The PDK used here is ASAP7 with modified .lib files: the timing, capacitance and power values were changed, while the .lef, .gds and wire RC files are unchanged. All results below are for the modified .lib, and differ from what the original PDK gives.

===== src/rtl/instruction_fetch_unit.sv =====
// Instruction fetch sequencer for the 4-bit CPU: drives the instruction memory address,
// resolves NOP/JMP/HALT locally and issues all other instructions over valid/ready.
module instruction_fetch_unit #(
  parameter int unsigned PC_W     = 4,
  parameter int unsigned INSTR_W  = 8,
  parameter logic [3:0]  OPC_NOP  = 4'b0000,
  parameter logic [3:0]  OPC_JMP  = 4'b1000,
  parameter logic [3:0]  OPC_HALT = 4'b1111
) (
  input  logic               clk,
  input  logic               rst,
  input  logic               start,
  output logic [PC_W-1:0]    pc_addr,
  input  logic [INSTR_W-1:0] instruction_in,
  output logic [INSTR_W-1:0] instr_out,
  output logic               instr_valid,
  input  logic               instr_ready,
  output logic               busy,
  output logic               halted
);

  typedef enum logic [2:0] {
    StIdle,
    StFetch,
    StDecode,
    StIssue,
    StHalt
  } state_e;

  state_e             state_q, state_d;
  logic [PC_W-1:0]    pc_q, pc_d;
  logic [INSTR_W-1:0] instr_q, instr_d;
  logic               valid_q, valid_d;
  logic               busy_q, busy_d;
  logic               halted_q, halted_d;

  logic [3:0]         opcode;
  logic [PC_W-1:0]    operand;
  logic [PC_W-1:0]    pc_inc;

  assign opcode  = instruction_in[INSTR_W-1 -: 4];
  assign operand = instruction_in[PC_W-1:0];
  // Natural wrap at 2^PC_W; there is no end-of-memory detection.
  assign pc_inc  = pc_q + {{(PC_W-1){1'b0}}, 1'b1};

  always_comb begin
    state_d  = state_q;
    pc_d     = pc_q;
    instr_d  = instr_q;
    valid_d  = valid_q;
    busy_d   = busy_q;
    halted_d = halted_q;
    unique case (state_q)
      StIdle, StHalt: begin
        if (start) begin
          pc_d     = '0;
          busy_d   = 1'b1;
          halted_d = 1'b0;
          state_d  = StFetch;
        end
      end
      StFetch: begin
        state_d = StDecode;
      end
      StDecode: begin
        case (opcode)
          OPC_HALT: begin
            busy_d   = 1'b0;
            halted_d = 1'b1;
            state_d  = StHalt;
          end
          OPC_JMP: begin
            pc_d    = operand;
            state_d = StFetch;
          end
          OPC_NOP: begin
            pc_d    = pc_inc;
            state_d = StFetch;
          end
          default: begin
            instr_d = instruction_in;
            pc_d    = pc_inc;
            valid_d = 1'b1;
            state_d = StIssue;
          end
        endcase
      end
      StIssue: begin
        if (instr_ready) begin
          valid_d = 1'b0;
          state_d = StFetch;
        end
      end
      default: begin
        state_d = StIdle;
      end
    endcase
  end

  always_ff @(posedge clk or posedge rst) begin
    if (rst) begin
      state_q  <= StIdle;
      pc_q     <= '0;
      instr_q  <= '0;
      valid_q  <= 1'b0;
      busy_q   <= 1'b0;
      halted_q <= 1'b0;
    end else begin
      state_q  <= state_d;
      pc_q     <= pc_d;
      instr_q  <= instr_d;
      valid_q  <= valid_d;
      busy_q   <= busy_d;
      halted_q <= halted_d;
    end
  end

  assign pc_addr     = pc_q;
  assign instr_out   = instr_q;
  assign instr_valid = valid_q;
  assign busy        = busy_q;
  assign halted      = halted_q;

endmodule


===== config.mk =====
export PLATFORM = asap7
export DESIGN_NAME = instruction_fetch_unit
export DESIGN_NICKNAME = d
export VERILOG_FILES = /design/src/rtl/instruction_fetch_unit.sv
export SDC_FILE = /design/constraint.sdc
export NUM_CORES = 1
export LEC_CHECK = 0
export ABC_AREA = 1
export BC_NLDM_LIB_FILES = /design/modified/asap7sc7p5t_AO_RVT_FF_nldm_211120.lib /design/modified/asap7sc7p5t_INVBUF_RVT_FF_nldm_220122.lib /design/modified/asap7sc7p5t_OA_RVT_FF_nldm_211120.lib /design/modified/asap7sc7p5t_SIMPLE_RVT_FF_nldm_211120.lib /design/modified/asap7sc7p5t_SEQ_RVT_FF_nldm_220123.lib
export BUFFER_PORTS_ARGS = -buffer_cell BUFx2_ASAP7_75t_R
export CAP_MARGIN = 0
export CORE_MARGIN = 1
export CORE_UTILIZATION = 25
export CORNER = BC
export CTS_CLUSTER_DIAMETER = 25
export DETAILED_ROUTE_END_ITERATION = 8
export PLACE_DENSITY = 0.51
export SLEW_MARGIN = 20
export SYNTH_ARGS = -nofsm -noshare
export SYNTH_HDL_FRONTEND = slang
export SYNTH_SLANG_ARGS = --single-unit

===== constraint.sdc =====
# times in ps, capacitances in fF
create_clock -name clk -period 530 [get_ports clk]
set_clock_uncertainty 5 [all_clocks]
set_input_delay 53 -clock clk [delete_from_list [all_inputs] [get_ports clk]]
set_output_delay 53 -clock clk [all_outputs]
set_load 0.5 [all_outputs]

===== asap7_excerpts/config.mk =====
# Some lines of asap7/config.mk
# The design's config.mk overrides what is set with ?=.
export DONT_USE_CELLS          = *x1p*_ASAP7* *xp*_ASAP7*
export DONT_USE_CELLS          += SDF* ICG*
export IO_PLACER_H             ?= M4
export IO_PLACER_V             ?= M5
export PLACE_DENSITY ?= 0.60
export MIN_ROUTING_LAYER       ?= M2
export MIN_CLK_ROUTING_LAYER   ?= M4
export MAX_ROUTING_LAYER       ?= M7

===== asap7_excerpts/tech.lef =====
# Some lines of asap7/lef/asap7_tech_1x_201209.lef
LAYER M2
  TYPE ROUTING ;
  DIRECTION HORIZONTAL ;
  WIDTH 0.018 ;
  PITCH 0.045 0.036 ;
END M2
LAYER M3
  TYPE ROUTING ;
  DIRECTION VERTICAL ;
  PITCH 0.036 ;
  WIDTH 0.018 ;
END M3
LAYER M4
  TYPE ROUTING ;
  DIRECTION HORIZONTAL ;
  PITCH 0.048 ;
  WIDTH 0.024 ;
END M4
LAYER M5
  TYPE ROUTING ;
  DIRECTION VERTICAL ;
  PITCH 0.048 ;
  WIDTH 0.024 ;
END M5
LAYER M6
  TYPE ROUTING ;
  DIRECTION HORIZONTAL ;
  PITCH 0.064 ;
  WIDTH 0.032 ;
END M6
LAYER M7
  TYPE ROUTING ;
  DIRECTION VERTICAL ;
  PITCH 0.064 ;
  WIDTH 0.032 ;
  TYPE ROUTING ;
  DIRECTION VERTICAL ;
END M7
# Some lines of asap7/lef/asap7sc7p5t_28_R_1x_220121a.lef
SITE asap7sc7p5t
  CLASS CORE ;
  SIZE 0.054 BY 0.270 ;
END asap7sc7p5t

===== asap7_excerpts/setRC.tcl =====
# Some lines of asap7/setRC.tcl
# Resistance in kohm and capacitance in fF, per um of wire. Final timing uses extracted values instead.
set_layer_rc -layer M2 -resistance 4.62311E-02 -capacitance 1.84542E-01
set_layer_rc -layer M3 -resistance 3.63251E-02 -capacitance 1.53955E-01
set_layer_rc -layer M4 -resistance 2.03083E-02 -capacitance 1.89434E-01
set_layer_rc -layer M5 -resistance 1.93005E-02 -capacitance 1.71593E-01
set_layer_rc -layer M6 -resistance 1.18619E-02 -capacitance 1.76146E-01
set_layer_rc -layer M7 -resistance 1.25311E-02 -capacitance 1.47030E-01
set_wire_rc -signal -resistance 3.23151E-02 -capacitance 1.73323E-01
set_wire_rc -clock -resistance 5.13971E-02 -capacitance 1.44549E-01

===== asap7_excerpts/modified/cells.lib =====
/* Modified .lib (not the original ASAP7 values) */
/* Excerpt of the modified library that the flow read. It holds, for a selection of cell families,
   the type with the most instances after synthesis of run 1. Some cells of the worst setup path
   after synthesis of run 1 are included. Some of that path's arcs have their delay table, with only
   the index points near the path's slews and loads. The other tables are samples, cut to their
   first index points. Units and nominal conditions, the same in each file, are given once. Other
   cells, attributes and tables are omitted. */
/* /design/modified/asap7sc7p5t_AO_RVT_FF_nldm_211120.lib (modified) */
library (asap7sc7p5t_AO_RVT_FF_nldm_211120) {
  delay_model : table_lookup;
  capacitive_load_unit (1,ff);
  leakage_power_unit : "1pW";
  time_unit : "1ps";
  voltage_unit : "1V";
  input_threshold_pct_fall : 50;
  input_threshold_pct_rise : 50;
  nom_voltage : 0.77;
  output_threshold_pct_fall : 50;
  output_threshold_pct_rise : 50;
  slew_lower_threshold_pct_fall : 10;
  slew_lower_threshold_pct_rise : 10;
  slew_upper_threshold_pct_fall : 90;
  slew_upper_threshold_pct_rise : 90;
  lu_table_template (delay_template_7x7_x1) {
    variable_1 : input_net_transition;
    variable_2 : total_output_net_capacitance;
  }
  power_lut_template (power_template_7x7_x1) {
    variable_1 : input_transition_time;
    variable_2 : total_output_net_capacitance;
  }
  cell (AO211x2_ASAP7_75t_R) {
    area : 0.23328;
    pin (Y) {
      direction : output;
      function : "(A1 * A2) + (B) + (C)";
      timing () {
        related_pin : "A2";
        timing_sense : positive_unate;
        timing_type : combinational;
        cell_rise (delay_template_7x7_x1) {
          index_1 ("5, 10, 20");
          index_2 ("1.44, 2.88, 5.76");
          values ( \
            "21.886, 24.8287, 29.7626", \
            "22.9031, 25.8536, 30.7911", \
            "24.9567, 27.8923, 32.7794" \
          );
        }
      }
    }
    pin (A1) {
      direction : input;
      capacitance : 1.00903;
    }
    pin (A2) {
      direction : input;
      capacitance : 0.956151;
    }
    pin (B) {
      direction : input;
      capacitance : 0.912822;
    }
    pin (C) {
      direction : input;
      capacitance : 0.953506;
    }
  }
  cell (AOI21x1_ASAP7_75t_R) {
    area : 0.11664;
    leakage_power () {
      value : 75.1371;
    }
    pin (Y) {
      direction : output;
      function : "(!A1 * !B) + (!A2 * !B)";
      internal_power () {
        related_pin : "B";
        when : "(!A1 * !A2)";
        rise_power (power_template_7x7_x1) {
          index_1 ("5, 10, 20");
          index_2 ("0.36, 0.72");
          values ( \
            "0.328048, 0.332878", \
            "0.322527, 0.325207", \
            "0.326815, 0.327773" \
          );
        }
      }
    }
    pin (A1) {
      direction : input;
      capacitance : 1.25219;
    }
    pin (A2) {
      direction : input;
      capacitance : 1.10067;
    }
    pin (B) {
      direction : input;
      capacitance : 1.25404;
    }
  }
}
/* /design/modified/asap7sc7p5t_INVBUF_RVT_FF_nldm_220122.lib (modified) */
library (asap7sc7p5t_INVBUF_RVT_FF_nldm_211120) {
  lu_table_template (delay_template_7x7_x1) {
    variable_1 : input_net_transition;
    variable_2 : total_output_net_capacitance;
  }
  power_lut_template (power_template_7x7_x1) {
    variable_1 : input_transition_time;
    variable_2 : total_output_net_capacitance;
  }
  cell (BUFx6f_ASAP7_75t_R) {
    area : 0.1458;
    leakage_power () {
      value : 448.8;
    }
    pin (Y) {
      direction : output;
      function : "A";
      timing () {
        related_pin : "A";
        timing_sense : positive_unate;
        timing_type : combinational;
        cell_rise (delay_template_7x7_x1) {
          index_1 ("20, 40, 80");
          index_2 ("5.76, 11.52");
          values ( \
            "23.8001, 27.8946", \
            "28.7297, 32.9267", \
            "35.1817, 39.5189" \
          );
        }
      }
    }
    pin (A) {
      direction : input;
      capacitance : 2.05307;
    }
  }
  cell (INVx1_ASAP7_75t_R) {
    area : 0.04374;
    leakage_power () {
      value : 31.9639;
    }
    pin (Y) {
      direction : output;
      function : "!A";
      internal_power () {
        related_pin : "A";
        rise_power (power_template_7x7_x1) {
          index_1 ("5, 10, 20");
          index_2 ("0.72, 1.44");
          values ( \
            "0.128013, 0.131842", \
            "0.123255, 0.125559", \
            "0.124917, 0.125818" \
          );
        }
      }
    }
    pin (A) {
      direction : input;
      capacitance : 0.977714;
    }
  }
  cell (INVx5_ASAP7_75t_R) {
    area : 0.10206;
    pin (Y) {
      direction : output;
      function : "!A";
      timing () {
        related_pin : "A";
        timing_sense : negative_unate;
        timing_type : combinational;
        cell_fall (delay_template_7x7_x1) {
          index_1 ("20, 40, 80");
          index_2 ("2.88, 5.76, 11.52");
          values ( \
            "10.9515, 14.9726, 21.1552", \
            "13.613, 19.0009, 27.2504", \
            "16.6511, 23.8183, 34.9375" \
          );
        }
      }
    }
    pin (A) {
      direction : input;
      capacitance : 4.61664;
    }
  }
}
/* /design/modified/asap7sc7p5t_SIMPLE_RVT_FF_nldm_211120.lib (modified) */
library (asap7sc7p5t_SIMPLE_RVT_FF_nldm_250407) {
  lu_table_template (delay_template_7x7) {
    variable_1 : input_net_transition;
    variable_2 : total_output_net_capacitance;
  }
  cell (AND2x4_ASAP7_75t_R) {
    area : 0.1458;
    cell_leakage_power : 268.691;
    leakage_power () {
      value : 268.691;
    }
    pin (Y) {
      direction : output;
      function : "(A * B)";
      timing () {
        related_pin : "B";
        timing_sense : positive_unate;
        timing_type : combinational;
        cell_rise (delay_template_7x7) {
          index_1 ("20, 40");
          index_2 ("5.76, 11.52");
          values ( \
            "24.0918, 29.1394", \
            "28.0536, 33.1902" \
          );
        }
      }
    }
    pin (A) {
      direction : input;
      capacitance : 1.53447;
    }
    pin (B) {
      direction : input;
      capacitance : 1.47873;
    }
  }
  cell (NOR2x1_ASAP7_75t_R) {
    area : 0.08748;
    cell_leakage_power : 53.2126;
    leakage_power () {
      value : 53.2126;
    }
    pin (Y) {
      direction : output;
      function : "(!A * !B)";
    }
    pin (A) {
      direction : input;
      capacitance : 1.35091;
    }
    pin (B) {
      direction : input;
      capacitance : 1.3692;
    }
  }
  cell (NOR2x2_ASAP7_75t_R) {
    area : 0.1458;
    pin (Y) {
      direction : output;
      function : "(!A * !B)";
      timing () {
        related_pin : "B";
        timing_sense : negative_unate;
        timing_type : combinational;
        cell_rise (delay_template_7x7) {
          index_1 ("10, 20, 40");
          index_2 ("1.44, 2.88, 5.76");
          values ( \
            "11.1457, 14.2735, 19.9721", \
            "13.7937, 17.9368, 24.6446", \
            "17.347, 22.7177, 31.4986" \
          );
        }
      }
    }
    pin (A) {
      direction : input;
      capacitance : 2.6143;
    }
    pin (B) {
      direction : input;
      capacitance : 2.76096;
    }
  }
  cell (TIEHIx1_ASAP7_75t_R) {
    area : 0.04374;
    cell_leakage_power : 0.804307;
    leakage_power () {
      value : 0.804307;
    }
    pin (H) {
      direction : output;
      function : "1";
    }
  }
  cell (XOR2x2_ASAP7_75t_R) {
    area : 0.16038;
    cell_leakage_power : 192.418;
    leakage_power () {
      value : 192.418;
    }
    pin (Y) {
      direction : output;
      function : "(A * !B) + (!A * B)";
      timing () {
        related_pin : "A";
        timing_sense : non_unate;
        timing_type : combinational;
        cell_rise (delay_template_7x7) {
          index_1 ("5, 10");
          index_2 ("1.44, 2.88, 5.76");
          values ( \
            "27.2262, 30.2733, 35.4604", \
            "28.9557, 32.0076, 37.1937" \
          );
        }
      }
    }
    pin (A) {
      direction : input;
      capacitance : 1.3842;
    }
    pin (B) {
      direction : input;
      capacitance : 1.50362;
    }
  }
}
/* /design/modified/asap7sc7p5t_SEQ_RVT_FF_nldm_220123.lib (modified) */
library (asap7sc7p5t_SEQ_RVT_FF_nldm_220123) {
  lu_table_template (delay_template_7x7) {
    variable_1 : input_net_transition;
    variable_2 : total_output_net_capacitance;
  }
  power_lut_template (passive_power_template_7x1) {
    variable_1 : input_transition_time;
  }
  cell (DFFASRHQNx1_ASAP7_75t_R) {
    area : 0.37908;
    leakage_power () {
      value : 150.63;
    }
    pin (QN) {
      direction : output;
      function : "IQN";
      timing () {
        related_pin : "CLK";
        timing_sense : non_unate;
        timing_type : rising_edge;
        cell_fall (delay_template_7x7) {
          index_1 ("5, 10");
          index_2 ("2.88, 5.76, 11.52, 23.04");
          values ( \
            "58.9133, 71.0513, 90.6264, 125.57", \
            "60.8511, 72.9854, 92.5597, 127.473" \
          );
        }
      }
    }
    pin (CLK) {
      direction : input;
      capacitance : 0.769823;
      internal_power () {
        when : "(!D * !RESETN * !SETN * !QN)";
        rise_power (passive_power_template_7x1) {
          index_1 ("5, 10, 20");
          values ( \
            "0.38802, 0.382406, 0.376968" \
          );
        }
      }
    }
    pin (D) {
      direction : input;
      capacitance : 0.953846;
    }
    pin (RESETN) {
      direction : input;
      capacitance : 1.22845;
    }
    pin (SETN) {
      direction : input;
      capacitance : 1.78162;
    }
    ff (IQN,IQNN) {
      clear : "!SETN";
      clocked_on : "CLK";
      next_state : "!D";
      preset : "!RESETN";
    }
  }
}

The following results are with the modified .lib, not the original.
Yosys cells after proc, flatten, opt, wreduce, memory -nomap -nowiden
Cells that the tools add are included.
{"block": "word_totals", "regBits": 18, "latch_bits": 0, "ramBits": 0, "romBits": 0, "wordCells": 47, "memories": 0}
{"block": "classes", "add_sub_neg": 1, "mul": 0, "div_mod_pow": 0, "order_cmp": 0, "n_eq_ne": 11, "n_shift": 0, "muxes": 16, "bitwise": 1, "reduce_logical": 12}
{"op": "$pmux 4 s2", "count": 2}
{"op": "$pmux 3 s4", "count": 1}
{"op": "$ne 2x2->1 const B", "count": 5}
{"op": "$reduce_and 3->1", "count": 3}
{"op": "$eq 4x4->1 const B", "count": 2}
{"op": "$eq 3x2->1 const B", "count": 2}
{"op": "$mux 1", "count": 6}
{"op": "$mux 3", "count": 2}
{"op": "$pmux 1 s2", "count": 3}
{"op": "$pmux 3 s2", "count": 1}
{"op": "$add 4x1->4 const B", "count": 1}
{"op": "$logic_not 4->1", "count": 1}
{"op": "$mux 4", "count": 1}
{"op": "$reduce_and 2->1", "count": 2}
{"op": "$reduce_bool 2->1", "count": 2}
{"op": "$reduce_or 2->1", "count": 2}
{"op": "$eq 3x1->1 const B", "count": 1}
{"op": "$eq 3x3->1 const B", "count": 1}
{"op": "$logic_not 3->1", "count": 1}
{"op": "$reduce_or 3->1", "count": 1}
{"op": "$not 1->1", "count": 1}

Longest topological paths before layout
Gate-level depths: netlist of run 1.
{"block": "logic_depth", "word_depth": 4, "mapped_depth": 7, "depth_no_buf": 6}

Worst setup path before layout of run 1
No wires, ideal clock.
{"block": "synth_path", "kind": "flip-flop to flip-flop", "from": "reg state_q[1]", "to": "reg state_q[1]", "setup_time_ps": 18.7, "t_arrival_ps": 201.7, "t_required_ps": 506.3, "setup_slack_ps": 304.6, "path_stages_with_launch": 7, "n_path_buf": 1, "path_cell_list": "DFFASRHQNx1 -> INVx4 -> AND2x4 -> INVx5 -> NOR2x2 -> BUFx6f -> AO211x2"}
{"block": "synth_between", "elab_chain_cells": 4}
{"element": "from (decl)", "line_no": "30", "source": "state_e state_q, state_d;"}
{"element": "from (signal assigned)", "line_no": "102", "source": "state_q <= StIdle;"}
{"element": "from (signal assigned)", "line_no": "109", "source": "state_q <= state_d;"}
{"element": "$eq 3x3->1 / $logic_not 3->1 (equally long branches)", "line_no": "53", "source": "unique case (state_q)"}
{"element": "$reduce_or 2->1", "line_no": "53"}
{"element": "$ne 2x2->1 (no source line)"}
{"element": "$reduce_and 2->1 (no source line)"}
Parallel ways exist; a longest one is shown, timed or not.
A chain may end at the register's enable or synchronous reset.

Worst setup path in the final report of run 1
{"block": "layout_path", "from": "reg pc_q[2] (netlist: pc_addr[2])", "to": "out pc_addr[2]"}
{"element": "from (decl)", "line_no": "31", "source": "logic [PC_W-1:0] pc_q, pc_d;"}
{"element": "from (signal assigned)", "line_no": "110", "source": "pc_q <= pc_d;"}
{"element": "to (decl)", "line_no": "13", "source": "output logic [PC_W-1:0] pc_addr,"}
No word-level cell between the ends.

Cells and area after synthesis of run 1, for the excerpt's cell types
{"cell": "INVx1", "count": 34, "total_area_um2": 1.487}
{"cell": "AOI21x1", "count": 23, "total_area_um2": 2.683}
{"cell": "DFFASRHQNx1", "count": 18, "total_area_um2": 6.823}
{"cell": "NOR2x1", "count": 6, "total_area_um2": 0.525}
{"cell": "AND2x4", "count": 4, "total_area_um2": 0.583}
{"cell": "AO211x2", "count": 2, "total_area_um2": 0.467}
{"cell": "BUFx6f", "count": 2, "total_area_um2": 0.292}
{"cell": "XOR2x2", "count": 1, "total_area_um2": 0.160}
{"cell": "NOR2x2", "count": 1, "total_area_um2": 0.146}
{"cell": "INVx5", "count": 1, "total_area_um2": 0.102}
{"cell": "TIEHIx1", "count": 1, "total_area_um2": 0.044}
{"cell": "types not in the excerpt (12)", "count": 32, "total_area_um2": 3.135}
{"cell": "all cells", "count": 125, "total_area_um2": 16.446}

Cell delays on the worst setup path before layout of run 1
No wires, ideal clock.
{"block": "synth_launch", "kind": "flip-flop to flip-flop", "launch_clk_at_ps": 0.0}
{"cell": "DFFASRHQNx1", "arc": "CLK -> QN", "edges": "rise -> fall", "in_slew_ps": 0.0, "output_load_fF": 6.26, "cell_delay_ps": 70.8}
{"cell": "INVx4", "arc": "A -> Y", "edges": "fall -> rise", "in_slew_ps": 53.9, "output_load_fF": 3.66, "cell_delay_ps": 22.6}
{"cell": "AND2x4", "arc": "B -> Y", "edges": "rise -> rise", "in_slew_ps": 27.6, "output_load_fF": 8.66, "cell_delay_ps": 28.2}
{"cell": "INVx5", "arc": "A -> Y", "edges": "rise -> fall", "in_slew_ps": 20.0, "output_load_fF": 4.01, "cell_delay_ps": 12.5}
{"cell": "NOR2x2", "arc": "B -> Y", "edges": "fall -> rise", "in_slew_ps": 14.8, "output_load_fF": 3.15, "cell_delay_ps": 16.6}
{"cell": "BUFx6f", "arc": "A -> Y", "edges": "rise -> rise", "in_slew_ps": 21.9, "output_load_fF": 9.90, "cell_delay_ps": 27.2}
{"cell": "AO211x2", "arc": "A2 -> Y", "edges": "rise -> rise", "in_slew_ps": 19.0, "output_load_fF": 0.95, "cell_delay_ps": 23.8}
{"block": "synth_path_end", "t_arrival_ps": 201.7, "t_required_ps": 506.3, "setup_slack_ps": 304.6}

The following results are with the modified .lib, not the original.
==> impl_results.md, run 1 <==
- Simple-gate area share of the yosys netlist: 0.1436
- Power density over the cells: 16430 mW/mm²
- Initial Utilization: 0.2610
- CP endpoint kind: output pin
- ANT nets after route: 0
- Post-synthesis xor/xnor area fraction: 0.009752
- Comb power frac: 0.533
- Syn Std Cell Area: 16.45 µm²
- CTS max path bufs: 2
- Internal power: 0.0002009 W
- Final GP Congestion: 0.5041
- Most frequent cells in the layout: INVx1, BUFx2, AOI21x1
- Sw Ratio: 0.4118
- CP Launch Type: flop
- Max VDD drop: 2.750 mV
- Post-synthesis cell type count: 23
- Layout Nets: 183
- Core ar.: 63.00 µm²
- Type of the worst min-delay path: input pin to flop
- Fmax: 3.960 GHz
- Die width: 10.11 µm
- CP Class: flop to output pin
- CTS sink cnt: 18
- Reg2reg path depth: 6
- Leak: 10.88 nW
- RSZ-0062 raised after global routing: false
- Adder and majority gate portion of the synthesized area: 0
- Slew Limit Fails: 0
- WHS: 6.838 ps
- Drt wl/cell: 1.382 µm
- Tmin final: 252.5 ps
- Slew @ Worst Pin: 80.45 ps
- CTS Buf Count: 3
- M4 wire length: 26 µm
- Critical path peak fanout: 3
- Worst-path clk slew: 46 ps
- Largest family of logic cells by synthesized area: compound AO/OA/AOI/OAI gates
- Ys Warns: 1
- I/O pins: 27
- Port bufs: 26
- Post-CTS sizing: 0
- Syn-to-layout area delta: 26.42%
- # DRC: 0
- Share of cells above drive strength 1: 0.3000
- Syn_area_per_cell: 0.1316 µm²
- Switching Power: 0.0001407 W
- Wire length on M2: 130 µm
- Commonest non-fill, non-tap cell in the layout: INVx1
- Row count: 29
- Crit path DAT: 195 ps
- Outcome: finished, final reports clean
- First-pass GRT wire length: 511 µm
- Area fraction in compound gates after synthesis: 0.2908
- Vias in the first global route: 1115
- Diodes inserted: 0
- Total number of vias: 1133
- Latest clock arrival within the worst-skew pair: 56 ps
- Total Wirelength: 315 µm
- H-tree Lvls: 1
- Vias/cell: 4.969
- Sequential fraction of the synthesis area: 0.4149
- Iteration-0 DRC Markers: 2
- CTS Hold Bufs: 0
- Die Y: 10.11 µm
- DPL Wire Length: 257.1 µm
- GRT Util Overall: 0.03950
- M3 wire len: 149 µm
- Die area: 102.2 µm²
- Sequential Power Share: 0.334
- Clock root buffer: BUFx2
- Largest net degree at the start of global routing: 19
- Final setup violation count: 0
- CTS tree: done
- Slew Limit Headroom: 0.7486
- Clock share of power: 0.133
- Critical Path RT: 472 ps
- Hold Fails Final Rpt: 0
- Cell count after synthesis: 125
- Synthesized flop and latch total: 18
- Post-CTS Setup Inserts: 0
- Fin crit share: 0.4765
- Drt pass-1 iters: 2
- Fill count: 337
- Cells on Worst Hold Path: 2
- Max cap viols: 0
- Total gr overflow: 0
- Final setup TNS: 0 ps
==> path summary, 6_finish.rpt <==
kind | slack [ps] | startpoint | to
hold / removal | 7 | instruction_in[6] | instr_out[6]
setup / recovery | 277 | pc_addr[2] | pc_addr[2]
hold reg to reg | 48 | busy | busy
min in group asynchronous | 22 | rst | state_q[0]
max in group asynchronous | 470 | rst | pc_addr[3]
setup reg to reg | 288 | state_q[1] | instr_out[0]
==> per-stage QoR <==
step           cells  area [µm²]    util  setup slack [ps]  power (W)
2_1_floorplan    142       17.19       -             304.6  0.0002665
3_3_place_gp     224       20.40  0.3238             276.8  0.0003006
3_5_place_dp     224       20.40  0.3238             274.8  0.0002999
4_1_cts          228       20.79  0.3300             274.9  0.0003449
5_1_grt          228       20.79  0.3300             269.9  0.0003550
6_report         228       20.79  0.3300             277.5  0.0003417
==> final cells by class <==
type / count / area [µm²] / area share
tie: 18 / 0.7873 / 0.03787
multi-input combinational: 65 / 7.305 / 0.3513
timing repair buffer: 27 / 1.983 / 0.09537
clock buffer: 4 / 0.3937 / 0.01893
inverter: 38 / 1.808 / 0.08696
sequential: 18 / 6.823 / 0.3282
tap: 58 / 1.691 / 0.08135
==> cells by family (layout without fill, tap and decap cells) <==
logic type	after synthesis	count (layout)
DFF	18	18
xor gates and xnor gates	1	1
other	1	18
and+or+nand+nor	22	22
AOI/OAI and AO/OA	42	42
buffers and inverters	41	69
==> power by group through the flow <==
stage	registers, W	clock network, W	logic (W)
floorplan	0.000115	0	0.000152
global route	0.000116	0.0000479	0.000191
detailed placement	0.000116	0	0.000183
CTS	0.000114	0.0000465	0.000184
global placement	0.000116	0	0.000184
finish	0.000114	0.0000455	0.000182
==> routing by layer <==
metal,vias to the layer above,global-route usage,share of wire
M7,-,0,0
M6,0,0,0
M5,0,0.009721,0.029
M4,16,0.01744,0.083
M3,48,0.07561,0.47
M2,611,0.08991,0.41
M1,458,-,-
==> cells in the mapped netlist <==
master       instances  share of area
INVx1               34          0.090
AOI21x1             23           0.16
DFFASRHQNx1         18           0.41
AO21x1              13          0.069
NOR2x1               6          0.032
AND2x2               4          0.021
AND2x4               4          0.035
AND3x1               4          0.021
AO211x2              2          0.028
AO21x2               2          0.012
AOI22x1              2          0.018
BUFx6f               2          0.018
AND3x2               1         0.0062
AND3x4               1          0.012
AND4x1               1         0.0062
BUFx8                1          0.011
INVx2                1         0.0035
INVx3                1         0.0044
INVx4                1         0.0053
INVx5                1         0.0062
NOR2x2               1         0.0089
TIEHIx1              1         0.0027
XOR2x2               1         0.0098
==> registers in the layout (all words and copies together), names as in the netlist <==
signal       flops
pc_addr          4
halted           1
instr_out        8
busy             1
state_q          3
instr_valid      1
==> worst max-delay path: stages, from the launching register on <==
cell and delay (ps):
DFFASRHQNx1 76, INVx1 35, BUFx2 28
Note: power is estimated with default switching activity, not from simulation.
==> inputs of run 2 (changes only) <==
- PLACE_DENSITY: 0.51 -> 0.53
- clock period: 530 -> 220 ps (I/O delays scaled with it)
The following results are with the modified .lib, not the original.
==> impl_results.md, run 2 (synthesis results as in run 1) <==
- Final setup violation count: 13 (was 0)
- Worst reg-to-reg setup slack: -14 ps (was 288 ps)
- M2 Track Usage GR: 0.09234 (was 0.08991)
- Type of the worst min-delay path: input pin to flop (unchanged)
- Initial Utilization: 0.2610 (unchanged)
- Max VDD drop: 5.674 mV (was 2.750 mV)
- Max cap viols: 0 (unchanged)
- RSZ-0062 raised after global routing: true (was false)
- Vias/cell: 4.889 (was 4.969)
- Max reg flops: 8 (unchanged)
- CP Launch Type: flop (unchanged)
- Failing checks: negative setup slack
- Global routing's busiest layer: M2 (unchanged)
- Critical path peak fanout: 5 (was 3)
- DPL Wire Length: 250.5 µm (was 257.1 µm)
- Share of cells above drive strength 1: 0.3949 (was 0.3000)
- Register area: 6.823 µm² (unchanged)
- Fill count: 354 (was 337)
- Diodes inserted: 0 (unchanged)
- I/O pins: 27 (unchanged)
- Hold Fails Final Rpt: 0 (unchanged)
- Row count: 29 (unchanged)
- Syn-to-layout area delta: 39.36% (was 26.42%)
- GRT Util Overall: 0.04241 (was 0.03950)
- CTS tree: done (unchanged)
- Power density over the cells: 38120 mW/mm² (was 16430 mW/mm²)
- CTS Buf Count: 3 (unchanged)
- Slew Limit Headroom: 0.7434 (was 0.7486)
- Die area: 102.2 µm² (unchanged)
- Fin crit share: 1.065
- Placed cell areas: 20.89 µm² (was 20.40 µm²)
- Finished Cell Area: 22.92 µm² (was 20.79 µm²)
- Vias in the first global route: 1191 (was 1115)
- CTS sink cnt: 18 (unchanged)
- Top Family by Delay on Critical Path: flip-flops (unchanged)
- Worst-path clk slew: 43 ps (was 46 ps)
- Critical Path RT: 253 ps (was 472 ps)
- Port bufs: 26 (unchanged)
- Tmin final: 234.4 ps
- Slowest cell on crit path: DFFASRHQNx1 (unchanged)
- Total gr overflow: 0 (unchanged)
- Slew Limit Fails: 0 (unchanged)
- Leak: 13.92 nW (was 10.88 nW)
- First-pass GRT wire length: 544 µm (was 511 µm)
- H-tree Lvls: 1 (unchanged)
- Cell Chain, Critical Path: INVx4, AND2x4, INVx6, BUFx6f, AOI21x1, AOI21x1, NOR2x1 (was INVx1, BUFx2)
- Grt M3 use: 0.08432 (was 0.07561)
- Core ar.: 63.00 µm² (unchanged)
- M4 usage: 0.02149 (was 0.01744)
- CTS max path bufs: 2 (unchanged)
- Worst setup margin: -14.36 ps (was 277.5 ps)
- Total number of vias: 1237 (was 1133)
- Drt wl/cell: 1.328 µm (was 1.382 µm)
- Total Wirelength: 336 µm (was 315 µm)
- Crit path top cell by count: AOI21x1
- Latest clock arrival within the worst-skew pair: 55 ps (was 56 ps)
- Commonest non-fill, non-tap cell in the layout: BUFx2 (was INVx1)
- Die width: 10.11 µm (unchanged)
- Most frequent cells in the layout: BUFx2, INVx1, AOI21x1 (was INVx1, BUFx2, AOI21x1)
- CP Class: flop to flop (was flop to output pin)
- Outcome: finished with violations (was finished, final reports clean)
- ANT nets after route: 0 (unchanged)
- Worst Path Buf+Inv: 3 (was 2)
- Crit path DAT: 267 ps (was 195 ps)
- Critical path's largest stage delay: 82 ps (was 76 ps)
- Clock root buffer: BUFx2 (unchanged)
- Drt pass-1 iters: 3 (was 2)
- Largest net degree at the start of global routing: 19 (unchanged)
- Die Y: 10.11 µm (unchanged)
- Fmax: 4.267 GHz
- Layout Nets: 209 (was 183)
- Pre-CTS setup slack: -7.341 ps (was 274.8 ps)
- Iteration-0 DRC Markers: 1 (was 2)
- Area of the multi-input gates: 7.509 µm² (was 7.305 µm²)
- Slew @ Worst Pin: 82.13 ps (was 80.45 ps)
- # DRC: 0 (unchanged)
- CP endpoint kind: flop (was output pin)
- Final GP Congestion: 0.5161 (was 0.5041)
==> run 2: layout make-up <==
class / instances / area share
Tie cell: 18 / 0.03435
Timing Repair Buffer: 52 / 0.1768
Inverter: 38 / 0.08015
Multi-Input combinational cell: 66 / 0.3276
Sequential cell: 18 / 0.2977
Tap cell: 58 / 0.07379
Clock buffer: 3 / 0.009542
==> run 2: path summary, 6_finish.rpt <==
path | startpoint | end | cells after the start
min in group asynchronous | rst | state_q[0] | 4
min reg2reg | busy | busy | 1
max in group asynchronous | rst | pc_addr[0] | 4
max | state_q[1] | pc_addr[1] | 7
min | instruction_in[1] | instr_out[1] | 4
max reg2reg | state_q[1] | pc_addr[1] | 7
==> run 2: through the flow <==
stage	hold WS (ps)	utilization	setup TNS [ps]	power (W)	std cells
after floorplan	20.84	-	-23.80	0.0006421	142
after global placement	42.46	0.3316	-31.06	0.0007444	229
after detailed placement	42.06	0.3316	-52.97	0.0007453	229
after CTS	1.991	0.3564	-110.1	0.0008411	250
after global routing	1.517	0.3638	-180.0	0.0009069	253
final	2.078	0.3638	-106.5	0.0008737	253
==> run 2: power by group <==
group           total, W  internal [W]  switching (W)
logic           0.000522      0.000261       0.000261
registers       0.000273      0.000227      0.0000463
clock network  0.0000780     0.0000252      0.0000529
total           0.000874      0.000514       0.000360
==> run 2: repair_timing <==
| action | CTS | global route |
|---|---|---|
| endpoints found under the setup margin | 14 | 15 |
| gates resized for setup | 0 | 5 |
| hold endpoints to repair | 31 | 0 |
| cloned | 1 | 0 |
| hold buffers | 16 | 0 |
| setup buffers | 1 | 3 |
| pin swaps | 0 | 6 |
==> run 2: worst min-delay path: stages <==
cell	delay, ps
BUFx2	15
BUFx2	18
INVx1	17
AOI21x1	12
==> run 2: metal layers <==
layer,vias up,wire (µm)
M2,659,138
M1,510,-
M7,-,0
M6,0,0
M3,53,162
M4,15,25
M5,0,9
==> inputs of run 3 (changes only) <==
- ABC_AREA: 1 -> not set
The following results are with the modified .lib, not the original.
==> impl_results.md, run 3 <==
- Max cap viols: 0 (unchanged)
- Share of cells above drive strength 1: 0.4944 (was 0.3949)
- Syn_area_per_cell: 0.1432 µm² (was 0.1316 µm²)
- Commonest non-fill, non-tap cell in the layout: BUFx2 (unchanged)
- GRT Util Overall: 0.04353 (was 0.04241)
- Leading post-synthesis cells by instance count: INVx1, DFFASRHQNx1, NAND2x1, OA21x2 (was INVx1, AOI21x1, DFFASRHQNx1, AO21x1, NOR2x1)
- Ys Warns: 1 (unchanged)
- Vias in the first global route: 1172 (was 1191)
- RSZ-0062 raised after global routing: true (unchanged)
- CTS tree: done (unchanged)
- Power density over the cells: 40940 mW/mm² (was 38120 mW/mm²)
- Most common cell in the netlist: INVx1 (unchanged)
- CP Class: flop to flop (unchanged)
- Worst setup margin: -50.55 ps (was -14.36 ps)
- Fin crit share: 1.230 (was 1.065)
- H-tree Lvls: 1 (unchanged)
- Leak: 14.60 nW (was 13.92 nW)
- Asr flop ratio synth: 1.000 (unchanged)
- Cell count after synthesis: 100 (was 125)
- Final setup TNS: -470.5 ps (was -106.5 ps)
- Port bufs: 26 (unchanged)
- Synthesized flop and latch total: 18 (unchanged)
- Critical path peak fanout: 12 (was 5)
- Latest clock arrival within the worst-skew pair: 56 ps (was 55 ps)
- Vias/cell: 5.241 (was 4.889)
- Die area: 91.53 µm² (was 102.2 µm²)
- Syn-to-layout area delta: 51.62% (was 39.36%)
- Placed cell areas: 19.86 µm² (was 20.89 µm²)
- CP Capture Point: instr_out[0] (was pc_addr[1])
- Reg2reg path depth: 5 (was 7)
- Worst reg-to-reg setup slack: -51 ps (was -14 ps)
- Post-synthesis cell type count: 25 (was 23)
- Finished Core Util: 0.3967 (was 0.3638)
- CTS sink cnt: 18 (unchanged)
- Critical Path RT: 254 ps (was 253 ps)
- Iteration-0 DRC Markers: 0 (was 1)
- CP endpoint kind: flop (unchanged)
- Sequential fraction of the synthesis area: 0.4766 (was 0.4149)
- Total gr overflow: 0 (unchanged)
- Slew Limit Headroom: 0.7471 (was 0.7434)
- Total number of vias: 1216 (was 1237)
- CP Launch Type: flop (unchanged)
- Crit path DAT: 305 ps (was 267 ps)
- DPL Wire Length: 243.5 µm (was 250.5 µm)
- CP startpoint: state_q[0] (was state_q[1])
- Ys flop type: DFFASRHQNx1 (unchanged)
- Finished Cell Area: 21.71 µm² (was 22.92 µm²)
- FF-to-FF End: instr_out[0] (was pc_addr[1])
- Syn Std Cell Area: 14.32 µm² (was 16.45 µm²)
- Most frequent cells in the layout: BUFx2, BUFx3, DFFASRHQNx1, TIEHIx1, INVx1 (was BUFx2, INVx1, AOI21x1)
- First-pass GRT wire length: 508 µm (was 544 µm)
- Slew Limit Fails: 0 (unchanged)
- # DRC: 0 (unchanged)
- Area leader, netlist: DFFASRHQNx1 (unchanged)
- ANT nets after route: 0 (unchanged)
- Drt wl/cell: 1.349 µm (was 1.328 µm)
- Largest net degree at the start of global routing: 19 (unchanged)
- CTS Buf Count: 3 (unchanged)
- Die width: 9.567 µm (was 10.11 µm)
- Tmin final: 270.5 ps (was 234.4 ps)
- Failing checks: negative setup slack (unchanged)
- Initial Utilization: 0.2617 (was 0.2610)
- Clock root buffer: BUFx2 (unchanged)
- Fmax: 3.696 GHz (was 4.267 GHz)
- Outcome: finished with violations (unchanged)
- Max VDD drop: 8.090 mV (was 5.674 mV)
- WHS: 1.318 ps (was 2.078 ps)
- Type of the worst min-delay path: input pin to flop (unchanged)
- Max reg flops: 8 (unchanged)
- Worst-path clk slew: 47 ps (was 43 ps)
- Top cell type's share of synthesized area: 0.4766 (was 0.4149)
- Core ar.: 54.72 µm² (was 63.00 µm²)
- Final setup violation count: 14 (was 13)
- Drt pass-1 iters: 1 (was 3)
- Layout Nets: 191 (was 209)
- Hold Fails Final Rpt: 0 (unchanged)
- Synth area leaders: DFFASRHQNx1, NAND2x1, INVx1 (was DFFASRHQNx1, AOI21x1, INVx1)
- Worst R2R Start: state_q[0] (was state_q[1])
- Row count: 27 (was 29)
- Slew @ Worst Pin: 80.92 ps (was 82.13 ps)
- Diodes inserted: 0 (unchanged)
- Die Y: 9.567 µm (was 10.11 µm)
- I/O pins: 27 (unchanged)
- Total Wirelength: 313 µm (was 336 µm)
- Final GP Congestion: 0.4789 (was 0.5161)
- CTS max path bufs: 2 (unchanged)
- Pre-CTS setup slack: -40.11 ps (was -7.341 ps)
[run 3: cell count changes after synthesis, moves of 3 or more]
cell	change
OA21x2	+7
OR3x1	+3
AND2x4	-4
AOI21x1	-21
AO32x1	+5
AO21x1	-7
NAND2x1	+11
INVx1	-15
NOR2x1	-4
[run 3: worst min path at each step]
stage          slack [ps]            to  cells after the start         startpoint
4_1_cts               0.5  instr_out[5]                      3  instruction_in[5]
6_report                1  instr_out[6]                      3  instruction_in[6]
3_3_place_gp           36   instr_valid                      2        instr_ready
5_1_grt              0.03  instr_out[6]                      3  instruction_in[6]
2_1_floorplan          16   instr_valid                      1        instr_ready
3_5_place_dp           37   instr_valid                      2        instr_ready
[run 3: repair_timing]
action,4_1_cts,5_1_grt
hold buffers,11,1
gates cloned,0,0
pin swaps,1,4
hold endpoints to repair,32,1
setup buffers,2,4
setup endpoints to repair,16,19
resized for setup,2,5
[run 3: stage by stage]
step | instances | power [W]
floorplan | 117 | 0.0005770
global route | 232 | 0.0009157
CTS | 228 | 0.0008627
global placement | 212 | 0.0007347
detailed placement | 212 | 0.0007392
finish | 232 | 0.0008889
[run 3: layout make-up]
type | instances | area [µm²]
inverter | 20 | 0.9623
clock buffer | 4 | 0.3937
fill | 286 | 33.01
sequential | 18 | 6.823
tie | 18 | 0.7873
multi-input combinational | 59 | 6.503
tap | 54 | 1.575
timing repair buffer | 59 | 4.666
[run 3: worst max-delay path, cell delays in order, from the launching register on]
cell	delay [ps]
DFFASRHQNx1	71
INVx2	17
OR5x1	66
BUFx6f	38
NAND2x1	21
OA21x2	34
[run 3: cells by family after synthesis]
family	Yosys count	synth area share
simple gates	33	0.2251
compound gates	25	0.2016
buf+inv	22	0.08248
flops	18	0.4766
xor+xnor	1	0.01120
other cells	1	0.003055
[run 3: where the power goes]
part	internal (W)	switching, W	total (W)
clock network	0.0000532	0.0000570	0.000110
logic	0.000281	0.000216	0.000497
registers	0.000232	0.0000493	0.000282
[run 3: metal layers]
layer | up-vias | part of all wire | track usage | routed length (µm)
M3 | 37 | 0.49 | 0.08915 | 153
M7 | - | 0 | 0 | 0
M4 | 20 | 0.061 | 0.01654 | 19
M6 | 0 | 0 | 0 | 0
M1 | 475 | - | - | -
M2 | 684 | 0.40 | 0.08836 | 125
M5 | 0 | 0.045 | 0.01727 | 14
